==> config.mk <==
export PLATFORM = asap7
export DESIGN_NAME = negate_arbiter
export DESIGN_NICKNAME = d
export VERILOG_FILES = /design/src/rtl/negate_arbiter.sv
export SDC_FILE = /design/constraint.sdc
export NUM_CORES = 1
export LEC_CHECK = 0
export BUFFER_PORTS_ARGS = -buffer_cell BUFx2_ASAP7_75t_R
export CAP_MARGIN = 20
export CORE_AREA = 3 3 9.9 10.1
export CORNER = WC
export CTS_CLUSTER_DIAMETER = 30
export DETAILED_ROUTE_END_ITERATION = 7
export DIE_AREA = 0 0 12.9 13.1
export PLACE_DENSITY = 0.66
export REMOVE_ABC_BUFFERS = 1
export SYNTH_ARGS = -nofsm -noshare
export SYNTH_HDL_FRONTEND = slang
export SYNTH_SLANG_ARGS = --single-unit
==> constraint.sdc <==
# times in ps, capacitances in fF
create_clock -name clk -period 870 [get_ports clk]
set_input_delay 217.5 -clock clk [delete_from_list [all_inputs] [get_ports clk]]
set_output_delay 217.5 -clock clk [all_outputs]
set_load 5 [all_outputs]
==> src/rtl/negate_arbiter.sv <==
`default_nettype none
// ============================================================================
// Module   : negate_arbiter
// Function : Two-requester round-robin arbiter feeding a nibble-serial 8-bit
//            two's-complement negator built around one shared 4-bit adder.
// Revision : 1.0
// ============================================================================
module negate_arbiter (
    input  logic       clk,
    input  logic       rst_n,
    input  logic       en,
    input  logic [1:0] req,
    input  logic [7:0] A0,
    input  logic [7:0] A1,
    output logic [1:0] gnt,
    output logic       busy,
    output logic       done,
    output logic       done_id,
    output logic [7:0] Output,
    output logic       c_out,
    output logic       ovf
);

    typedef enum logic [1:0] {
        S_IDLE = 2'd0,
        S_LOW  = 2'd1,
        S_HIGH = 2'd2,
        S_DONE = 2'd3
    } state_t;

    state_t     state_q, state_d;
    logic [7:0] op_q,    op_d;
    logic [1:0] gnt_q,   gnt_d;
    logic       done_q,  done_d;
    logic       id_q,    id_d;
    logic       rr_q,    rr_d;
    logic [7:0] out_q,   out_d;
    logic       cy_q,    cy_d;
    logic       cout_q,  cout_d;
    logic       ovf_q,   ovf_d;

    logic [3:0] add_a;
    logic       add_b;
    logic [4:0] add_sum;
    logic       pick;

    // Shared nibble adder: low nibble adds the +1, high nibble adds the carry.
    assign add_a   = (state_q == S_LOW) ? ~op_q[3:0] : ~op_q[7:4];
    assign add_b   = (state_q == S_LOW) ? 1'b1 : cy_q;
    assign add_sum = {1'b0, add_a} + {4'b0000, add_b};

    // rr_q holds the last completed requester; on contention the other wins.
    assign pick = (req == 2'b11) ? ~rr_q : req[1];

    always_comb begin
        state_d = state_q;
        op_d    = op_q;
        gnt_d   = gnt_q;
        done_d  = done_q;
        id_d    = id_q;
        rr_d    = rr_q;
        out_d   = out_q;
        cy_d    = cy_q;
        cout_d  = cout_q;
        ovf_d   = ovf_q;
        if (en) begin
            done_d = 1'b0;
            case (state_q)
                S_IDLE: begin
                    gnt_d = 2'b00;
                    if (req != 2'b00) begin
                        id_d    = pick;
                        op_d    = pick ? A1 : A0;
                        gnt_d   = pick ? 2'b10 : 2'b01;
                        state_d = S_LOW;
                    end
                end
                S_LOW: begin
                    out_d[3:0] = add_sum[3:0];
                    cy_d       = add_sum[4];
                    state_d    = S_HIGH;
                end
                S_HIGH: begin
                    out_d[7:4] = add_sum[3:0];
                    cout_d     = add_sum[4];
                    ovf_d      = (op_q == 8'h80);
                    state_d    = S_DONE;
                end
                S_DONE: begin
                    // Grant stays up through the done pulse; IDLE drops it.
                    done_d  = 1'b1;
                    rr_d    = id_q;
                    state_d = S_IDLE;
                end
                default: state_d = S_IDLE;
            endcase
        end
    end

    always_ff @(posedge clk or negedge rst_n) begin
        if (!rst_n) begin
            state_q <= S_IDLE;
            op_q    <= 8'h00;
            gnt_q   <= 2'b00;
            done_q  <= 1'b0;
            id_q    <= 1'b0;
            rr_q    <= 1'b1;
            out_q   <= 8'h00;
            cy_q    <= 1'b0;
            cout_q  <= 1'b0;
            ovf_q   <= 1'b0;
        end else begin
            state_q <= state_d;
            op_q    <= op_d;
            gnt_q   <= gnt_d;
            done_q  <= done_d;
            id_q    <= id_d;
            rr_q    <= rr_d;
            out_q   <= out_d;
            cy_q    <= cy_d;
            cout_q  <= cout_d;
            ovf_q   <= ovf_d;
        end
    end

    assign gnt     = gnt_q;
    assign busy    = (state_q != S_IDLE);
    assign done    = done_q;
    assign done_id = id_q;
    assign Output  = out_q;
    assign c_out   = cout_q;
    assign ovf     = ovf_q;

endmodule
`default_nettype wire

Yosys cells after proc, flatten, opt, wreduce, memory -nomap -nowiden. Index checks and enable logic that the tools add are counted.

Bitwise logic cells: 3. Mux-type cells: 9. Reductions and logical operators: 9. Eq/ne operators: 6. $add $sub $neg: 1.

Operators by type and width (count): 2-bit AND reduction (5); 8-bit == test, second input constant (1); 8-bit two-way mux (1); 4-bit inverter (2); 2-bit case mux with 4 select lines (1); 2-bit == test, second input constant (3); 2-bit two-way mux (3); 4-bit by 1-bit adder with 5-bit output (1); 4-bit two-way mux (1); 2-bit nonzero test (2); 1-bit two-way mux (3); 3-bit AND reduction (1); 2-bit by 1-bit == test with 1-bit output, second input constant (1); 2-bit zero test (1); 2-bit inequality test, second input constant (1); 1-bit inverter (1).

Flip-flop bits (word level): 26. Input bits: 21.

Longest topological paths before layout. Gate-level depths: netlist of the first run.

Word-level depth: 4. Mapped depth: 6. Mapped depth without buffers: 5.

Worst setup path before layout of the first run. No wires, ideal clock.

Path type: input to register. From: input en. To: register gnt_q[0] (netlist: gnt[0]). Stages on the path: 4. Library setup time: 38.5 ps. Buffers on the path: 0. Data required time: 831.5 ps. Path slack: 453.1 ps. Arrival time: 378.4 ps. Path through: AND3x2 -> AND3x1 -> INVx1 -> OAI21x1.

Word-level cells in the longest chain between the ends: 1.

RTL lines: start: declaration (line 11) `input logic en,`; 2-bit AND reduction (no line); end signal: assignment (line 115) `gnt_q <= gnt_d;`; end: declaration (line 33) `logic [1:0] gnt_q, gnt_d;`.

No other way between the ends. A chain may end at the register's enable or synchronous reset.

Worst setup path after layout of the first run.
From: register state_q[0]. To: output busy.

Word-level cells in the longest chain between the ends: 1.

RTL lines: start: declaration (line 31) `state_t state_q, state_d;`; start signal: assignment (line 113) `state_q <= state_d;`; 2-bit nonzero test (line 127) `assign busy = (state_q != S_IDLE);`; end: declaration (line 16) `output logic busy,`.

No other way between the ends.

==> impl_metrics.env, run 1 <==
export IMPL_finalSetupTns_ps=0
export IMPL_clock_path_buffers=2
export IMPL_cts_root_buffer="BUFx2"
export IMPL_antenna_cells=0
export IMPL_synth_seq_cells=26
export IMPL_synthAdderAreaFrac_pct=0
export IMPL_critPathLaunchType="register"
export IMPL_io_pins=36
export IMPL_grt_max_degree=27
export IMPL_hp_class="reg -> reg"
export IMPL_path_max_fanout=11
export IMPL_worstSetupPathType="reg -> out"
export IMPL_hold_buffers=0
export IMPL_drt_iter0_drc=23
export IMPL_hpwl_um=357
export IMPL_grt_pass1_vias=1298
export IMPL_cap_violations=0
export IMPL_finClkSkew_ps=8.03
export IMPL_cts_reportedPaths_clkPinSlew_ps=63
export IMPL_netlist_area_um2=19.8
export IMPL_ys_warn_count=1
export IMPL_ant_nets=0
export IMPL_setup_ws_ps=336
export IMPL_syn2layout_area_growth_pct=23.7
export IMPL_ys_seq_area_share_pct=49.7
export IMPL_syn_area_per_cell_um2=0.148
export IMPL_setup_violations_final=0
export IMPL_grt_pass1_wl_um=664
export IMPL_die_h_um=13.1
export IMPL_worstMarginPinSlew_ps=176
export IMPL_drt_m2_wl_um=140
export IMPL_dp_cells=240
export IMPL_pre_cts_slack_ps=393
export IMPL_end_kind="output port"
export IMPL_crit_chain="NAND2x1 -> BUFx2"
export IMPL_rsz0062_at_grt="false"
export IMPL_gp_congestion=0.481
export IMPL_outcome="finished clean"
export IMPL_wirelength_um=421
export IMPL_start_util_pct=42.8
export IMPL_arrival_ps=317
export IMPL_cts_sinks=26
export IMPL_nFillCells=258
export IMPL_wl_per_cell_um=1.73
export IMPL_peakVddDrop_uv=924
export IMPL_synthXorXnorAreaFrac_pct=3.38
export IMPL_hold_viol=0
export IMPL_drc=0
export IMPL_cts_made_buffers=3
export IMPL_nNetsFinal=216
export IMPL_maxSlewViolCount=0
export IMPL_port_buffers=35
export IMPL_fp_row_count=25
export IMPL_dr_pass1_iters=3
export IMPL_globalRouteTotalUtil_pct=3.12
export IMPL_fin_crit_sh_pct=61.4
export IMPL_p_leak_uw=0.214
export IMPL_min_period_ps=534
export IMPL_slew_headroom_pct=45.0
export IMPL_m4_wirelength_um=81
export IMPL_dr_wl_m3_um=174
export IMPL_fmaxAchievable_mhz=1870
export IMPL_critPathMaxStageDelay_ps=153
export IMPL_die_area_um2=169
export IMPL_viasPerCell=5.61
export IMPL_p_per_area_mw_per_mm2=5620
export IMPL_cts_setup_buffers=0
export IMPL_yosysUniqueCellTypes=25
export IMPL_finish_instance_area_um2=24.5
export IMPL_fin_cells=243
export IMPL_placed_area_um2=24.3
export IMPL_drive_above_1_share_pct=39.9
export IMPL_core_um2=46.3
export IMPL_cts_tree="built"
export IMPL_die_w_um=12.9
export IMPL_synthCells=134
export IMPL_global_route_overflow_total=0
export IMPL_htree_levels=1
export IMPL_synth_compound_area_share_pct=21.5
export IMPL_required_ps=653
export IMPL_synth_comb_area_leader="compound AO/OA/AOI/OAI gates"
export IMPL_cts_resized=0
export IMPL_slowest_stage="DFFASRHQNx1"
export IMPL_num_vias=1363
export IMPL_clk_latency_ps=73
export IMPL_synthSimpleGateAreaFrac_pct=14.9
==> registers in the layout, summed over array words and instances (netlist names) <==
register / cells
state_q: 2
Output: 8
done_id: 1
op_q: 8
c_out: 1
cy_q: 1
rr_q: 1
ovf: 1
done: 1
gnt: 2
==> final cells by class <==
cell class,instances,area (um2),share of cell area (%)
flip-flops and latches,26,9.86,40.2
inverters,31,1.41,5.77
repair buffers,35,2.55,10.4
clock buffers,3,0.219,0.892
tie cells,26,1.14,4.64
multi-input cells,72,7.89,32.2
well taps,50,1.46,5.95
==> path summary, 6_finish.rpt <==
kind	startpoint	endpoint	slack, ps	cells after the start
worst max register to register	state_q[0]	Output[3]	425	5
worst min register to register	done	done	82	1
min in group asynchronous	rst_n	Output[6]	162	1
worst min-delay path	done	done	82	1
max in group asynchronous	rst_n	rr_q	618	1
worst max-delay path	state_q[0]	busy	336	2
==> worst max-delay path, delay by kind of cell, from the launching register on <==
family                 cells  cell delay [ps]
flip-flops                 1              153
buffers and inverters      1               51
AND/OR/NAND/NOR            1               39
==> cells in the final DEF (no fill, tap or decap) <==
| cell | synthesis | routed |
|---|---|---|
| BUFx2 | 1 | 38 |
| INVx1 | 30 | 30 |
| DFFASRHQNx1 | 26 | 26 |
| TIEHIx1 | 1 | 26 |
| OA21x2 | 10 | 10 |
| AO222x2 | 8 | 8 |
| AND3x1 | 7 | 7 |
| AO21x1 | 6 | 6 |
| NAND2x1 | 5 | 5 |
| AND2x2 | 5 | 5 |
| NOR2x1 | 5 | 5 |
| AO21x2 | 4 | 4 |
| OR3x1 | 3 | 3 |
| AND3x2 | 3 | 3 |
| OAI21x1 | 3 | 3 |
| OR2x2 | 3 | 3 |
| OA211x2 | 2 | 2 |
| XNOR2x1 | 2 | 2 |
| AND4x1 | 2 | 2 |
| XNOR2x2 | 2 | 2 |
| INVx5 | 1 | 1 |
| OA222x2 | 1 | 1 |
| OAI22x1 | 1 | 1 |
==> per-stage QoR <==
step | hold WS [ps] | total power (uW) | utilization (%)
3_5_place_dp | 84.5 | 129 | 52.5
5_1_grt | 84.6 | 144 | 53.0
3_3_place_gp | 82.9 | 128 | 52.5
2_1_floorplan | 79.4 | 113 | -
4_1_cts | 82.5 | 139 | 53.0
6_report | 82.2 | 138 | 53.0
==> cells in the mapped netlist <==
master	count	area (um2)
OR2x2	3	0.262
OA211x2	2	0.233
INVx5	1	0.102
OAI21x1	3	0.350
NAND2x1	5	0.437
AND3x2	3	0.306
OA21x2	10	1.02
OA222x2	1	0.175
AND4x1	2	0.204
NOR2x1	5	0.437
INVx1	30	1.31
OAI22x1	1	0.146
AO21x2	4	0.408
XNOR2x2	2	0.321
BUFx2	1	0.0729
TIEHIx1	1	0.0437
AND3x1	7	0.612
AND2x2	5	0.437
DFFASRHQNx1	26	9.86
OR3x1	3	0.262
AO222x2	8	1.40
XNOR2x1	2	0.350
BUFx6f	2	0.292
BUFx12f	1	0.262
AO21x1	6	0.525
==> cell families after synthesis <==
kind of cell | Yosys count
DFF | 26
and+or+nand+nor | 33
buffers and inverters | 35
other | 1
AOI/OAI and AO/OA | 35
xor gates and xnor gates | 4
==> layer usage <==
layer | up-vias | track usage, %
M7 | - | 0
M6 | 0 | 0
M5 | 2 | 1.39
M4 | 14 | 3.32
M3 | 76 | 5.33
M2 | 734 | 5.52
M1 | 537 | -
==> report_power, final <==
group / total (uW) / internal (uW) / switching (uW) / leakage [uW]
Combinational: 73.1 / 35.5 / 37.4 / 0.151
Clock: 10.4 / 2.81 / 7.54 / 0.00283
Sequential: 54.3 / 44.0 / 10.3 / 0.0603
Total: 138 / 82.3 / 55.2 / 0.214
No activity file was read; power rests on OpenSTA's default activity.
==> run 2, diff against run 1 <==
==> constraint.sdc (replaced) <==
# times in ps, capacitances in fF
create_clock -name clk -period 550 [get_ports clk]
set_input_delay 137.5 -clock clk [delete_from_list [all_inputs] [get_ports clk]]
set_output_delay 137.5 -clock clk [all_outputs]
set_load 5 [all_outputs]
==> run 2 against run 1 <==
Global-route usage is essentially flat; sequential share of layout area shrank 0.40 points; design area grew 1.0%; clock power grew 110%; largest cell class unchanged; clock-buffer cell count grew 1; final cell count grew 0.82%; total power grew 62%; critical path type unchanged; combinational power grew 60%; clock skew shrank 0.72 ps; wire length shrank 1.2%.
==> impl_metrics.env, run 2 (same netlist as run 1, synthesis figures left out) <==
export IMPL_start_util_pct=42.8
export IMPL_dr_wl_m3_um=164
export IMPL_htree_levels=1
export IMPL_min_period_ps=453
export IMPL_wl_per_cell_um=1.70
export IMPL_finalSetupTns_ps=0
export IMPL_clk_latency_ps=73
export IMPL_cts_made_buffers=3
export IMPL_p_leak_uw=0.219
export IMPL_setup_violations_final=0
export IMPL_fin_hold_ws_ps=76.0
export IMPL_drc=0
export IMPL_die_h_um=13.1
export IMPL_cts_reportedPaths_clkPinSlew_ps=64
export IMPL_mostFrequentLayoutCells="BUFx2, INVx1, DFFASRHQNx1, TIEHIx1, OA21x2"
export IMPL_io_pins=36
export IMPL_cap_violations=0
export IMPL_drt_m2_wl_um=138
export IMPL_hpwl_um=351
export IMPL_nNetsFinal=217
export IMPL_antenna_cells=0
export IMPL_grt_pass1_vias=1309
export IMPL_cts_resized=0
export IMPL_cts_setup_buffers=0
export IMPL_cts_tree="built"
export IMPL_critPathLaunchType="register"
export IMPL_worstMarginPinSlew_ps=177
export IMPL_maxSlewViolCount=0
export IMPL_grt_pass1_wl_um=665
export IMPL_fin_crit_sh_pct=82.4
export IMPL_cts_root_buffer="BUFx2"
export IMPL_fmaxAchievable_mhz=2210
export IMPL_r2r_cells=5
export IMPL_end_kind="output port"
export IMPL_worstSetupPathType="reg -> out"
export IMPL_globalRouteTotalUtil_pct=3.11
export IMPL_drt_iter0_drc=25
export IMPL_port_buffers=35
export IMPL_hold_viol=0
export IMPL_final_common_cell="BUFx2"
export IMPL_dr_pass1_iters=2
export IMPL_rsz0062_at_grt="false"
export IMPL_p_per_area_mw_per_mm2=9000
export IMPL_outcome="finished clean"
export IMPL_cts_sinks=26
export IMPL_viasPerCell=5.62
export IMPL_syn2layout_area_growth_pct=24.9
export IMPL_required_ps=413
export IMPL_hold_depth=2
export IMPL_grt_max_degree=27
export IMPL_die_area_um2=169
export IMPL_finClkSkew_ps=7.31
export IMPL_slew_headroom_pct=44.7
export IMPL_num_vias=1378
export IMPL_clock_path_buffers=2
export IMPL_arrival_ps=316
export IMPL_global_route_overflow_total=0
export IMPL_gp_congestion=0.485
export IMPL_drive_above_1_share_pct=40.5
export IMPL_wirelength_um=416
export IMPL_die_w_um=12.9
export IMPL_path_max_fanout=9
export IMPL_hold_buffers=0
export IMPL_fp_row_count=25
export IMPL_hp_class="in -> reg"
export IMPL_m4_wirelength_um=85
export IMPL_ant_nets=0
export IMPL_peakVddDrop_uv=1710
export IMPL_core_um2=46.3
[run 2: changes by cell type in the layout (fill, tap and decap cells not counted)]
cell | before | now
BUFx2 | 38 | 39
BUFx8 | 0 | 1
[run 2: worst max-delay path, stage by stage (launching register included)]
cell and delay, ps:
DFFASRHQNx1 158, NAND2x1 33, BUFx2 49
[run 2: power breakdown]
group          leakage, uW  total, uW  switching, uW  internal [uW]
sequential          0.0603       84.7           15.1           69.6
combinational        0.152        117           60.0           56.5
clock              0.00613       21.6           12.4           9.21
total                0.219        223           87.4            135
[run 2: layer usage]
| layer | track usage (%) | part of all wire (%) | vias up |
|---|---|---|---|
| M5 | 1.34 | 6.5 | 0 |
| M3 | 5.05 | 39 | 67 |
| M2 | 5.83 | 33 | 752 |
| M7 | 0 | 0 | - |
| M6 | 0 | 0 | 0 |
| M1 | - | - | 541 |
| M4 | 3.35 | 20 | 18 |
[run 2: path summary, 6_finish.rpt]
check                                start         to  slack, ps
worst min register to register        done       done         82
worst min-delay path                    en       done         76
worst max register to register  state_q[1]  Output[3]        146
worst max-delay path            state_q[1]       busy         97
max in group asynchronous            rst_n       rr_q        377
min in group asynchronous            rst_n  Output[0]         80
[run 2: metrics by stage]
step / cells / total power [uW] / util (%) / worst slack, ps / cell area [um2]
detailed placement: 241 / 205 / 52.7 / 154 / 24.4
finish: 245 / 223 / 53.5 / 96.7 / 24.8
global route: 245 / 234 / 53.5 / 81.1 / 24.8
global placement: 241 / 203 / 52.7 / 159 / 24.4
CTS: 245 / 226 / 53.5 / 93.4 / 24.8
floorplan: 155 / 179 / - / 143 / 20.3
[run 2: final cells by class]
type,count,area (um2)
Clock buffer,4,0.394
Fill cell,256,21.5
Inverter,31,1.41
Multi-Input combinational cell,72,7.89
Sequential cell,26,9.86
Tap cell,50,1.46
Tie cell,26,1.14
Timing Repair Buffer,36,2.62
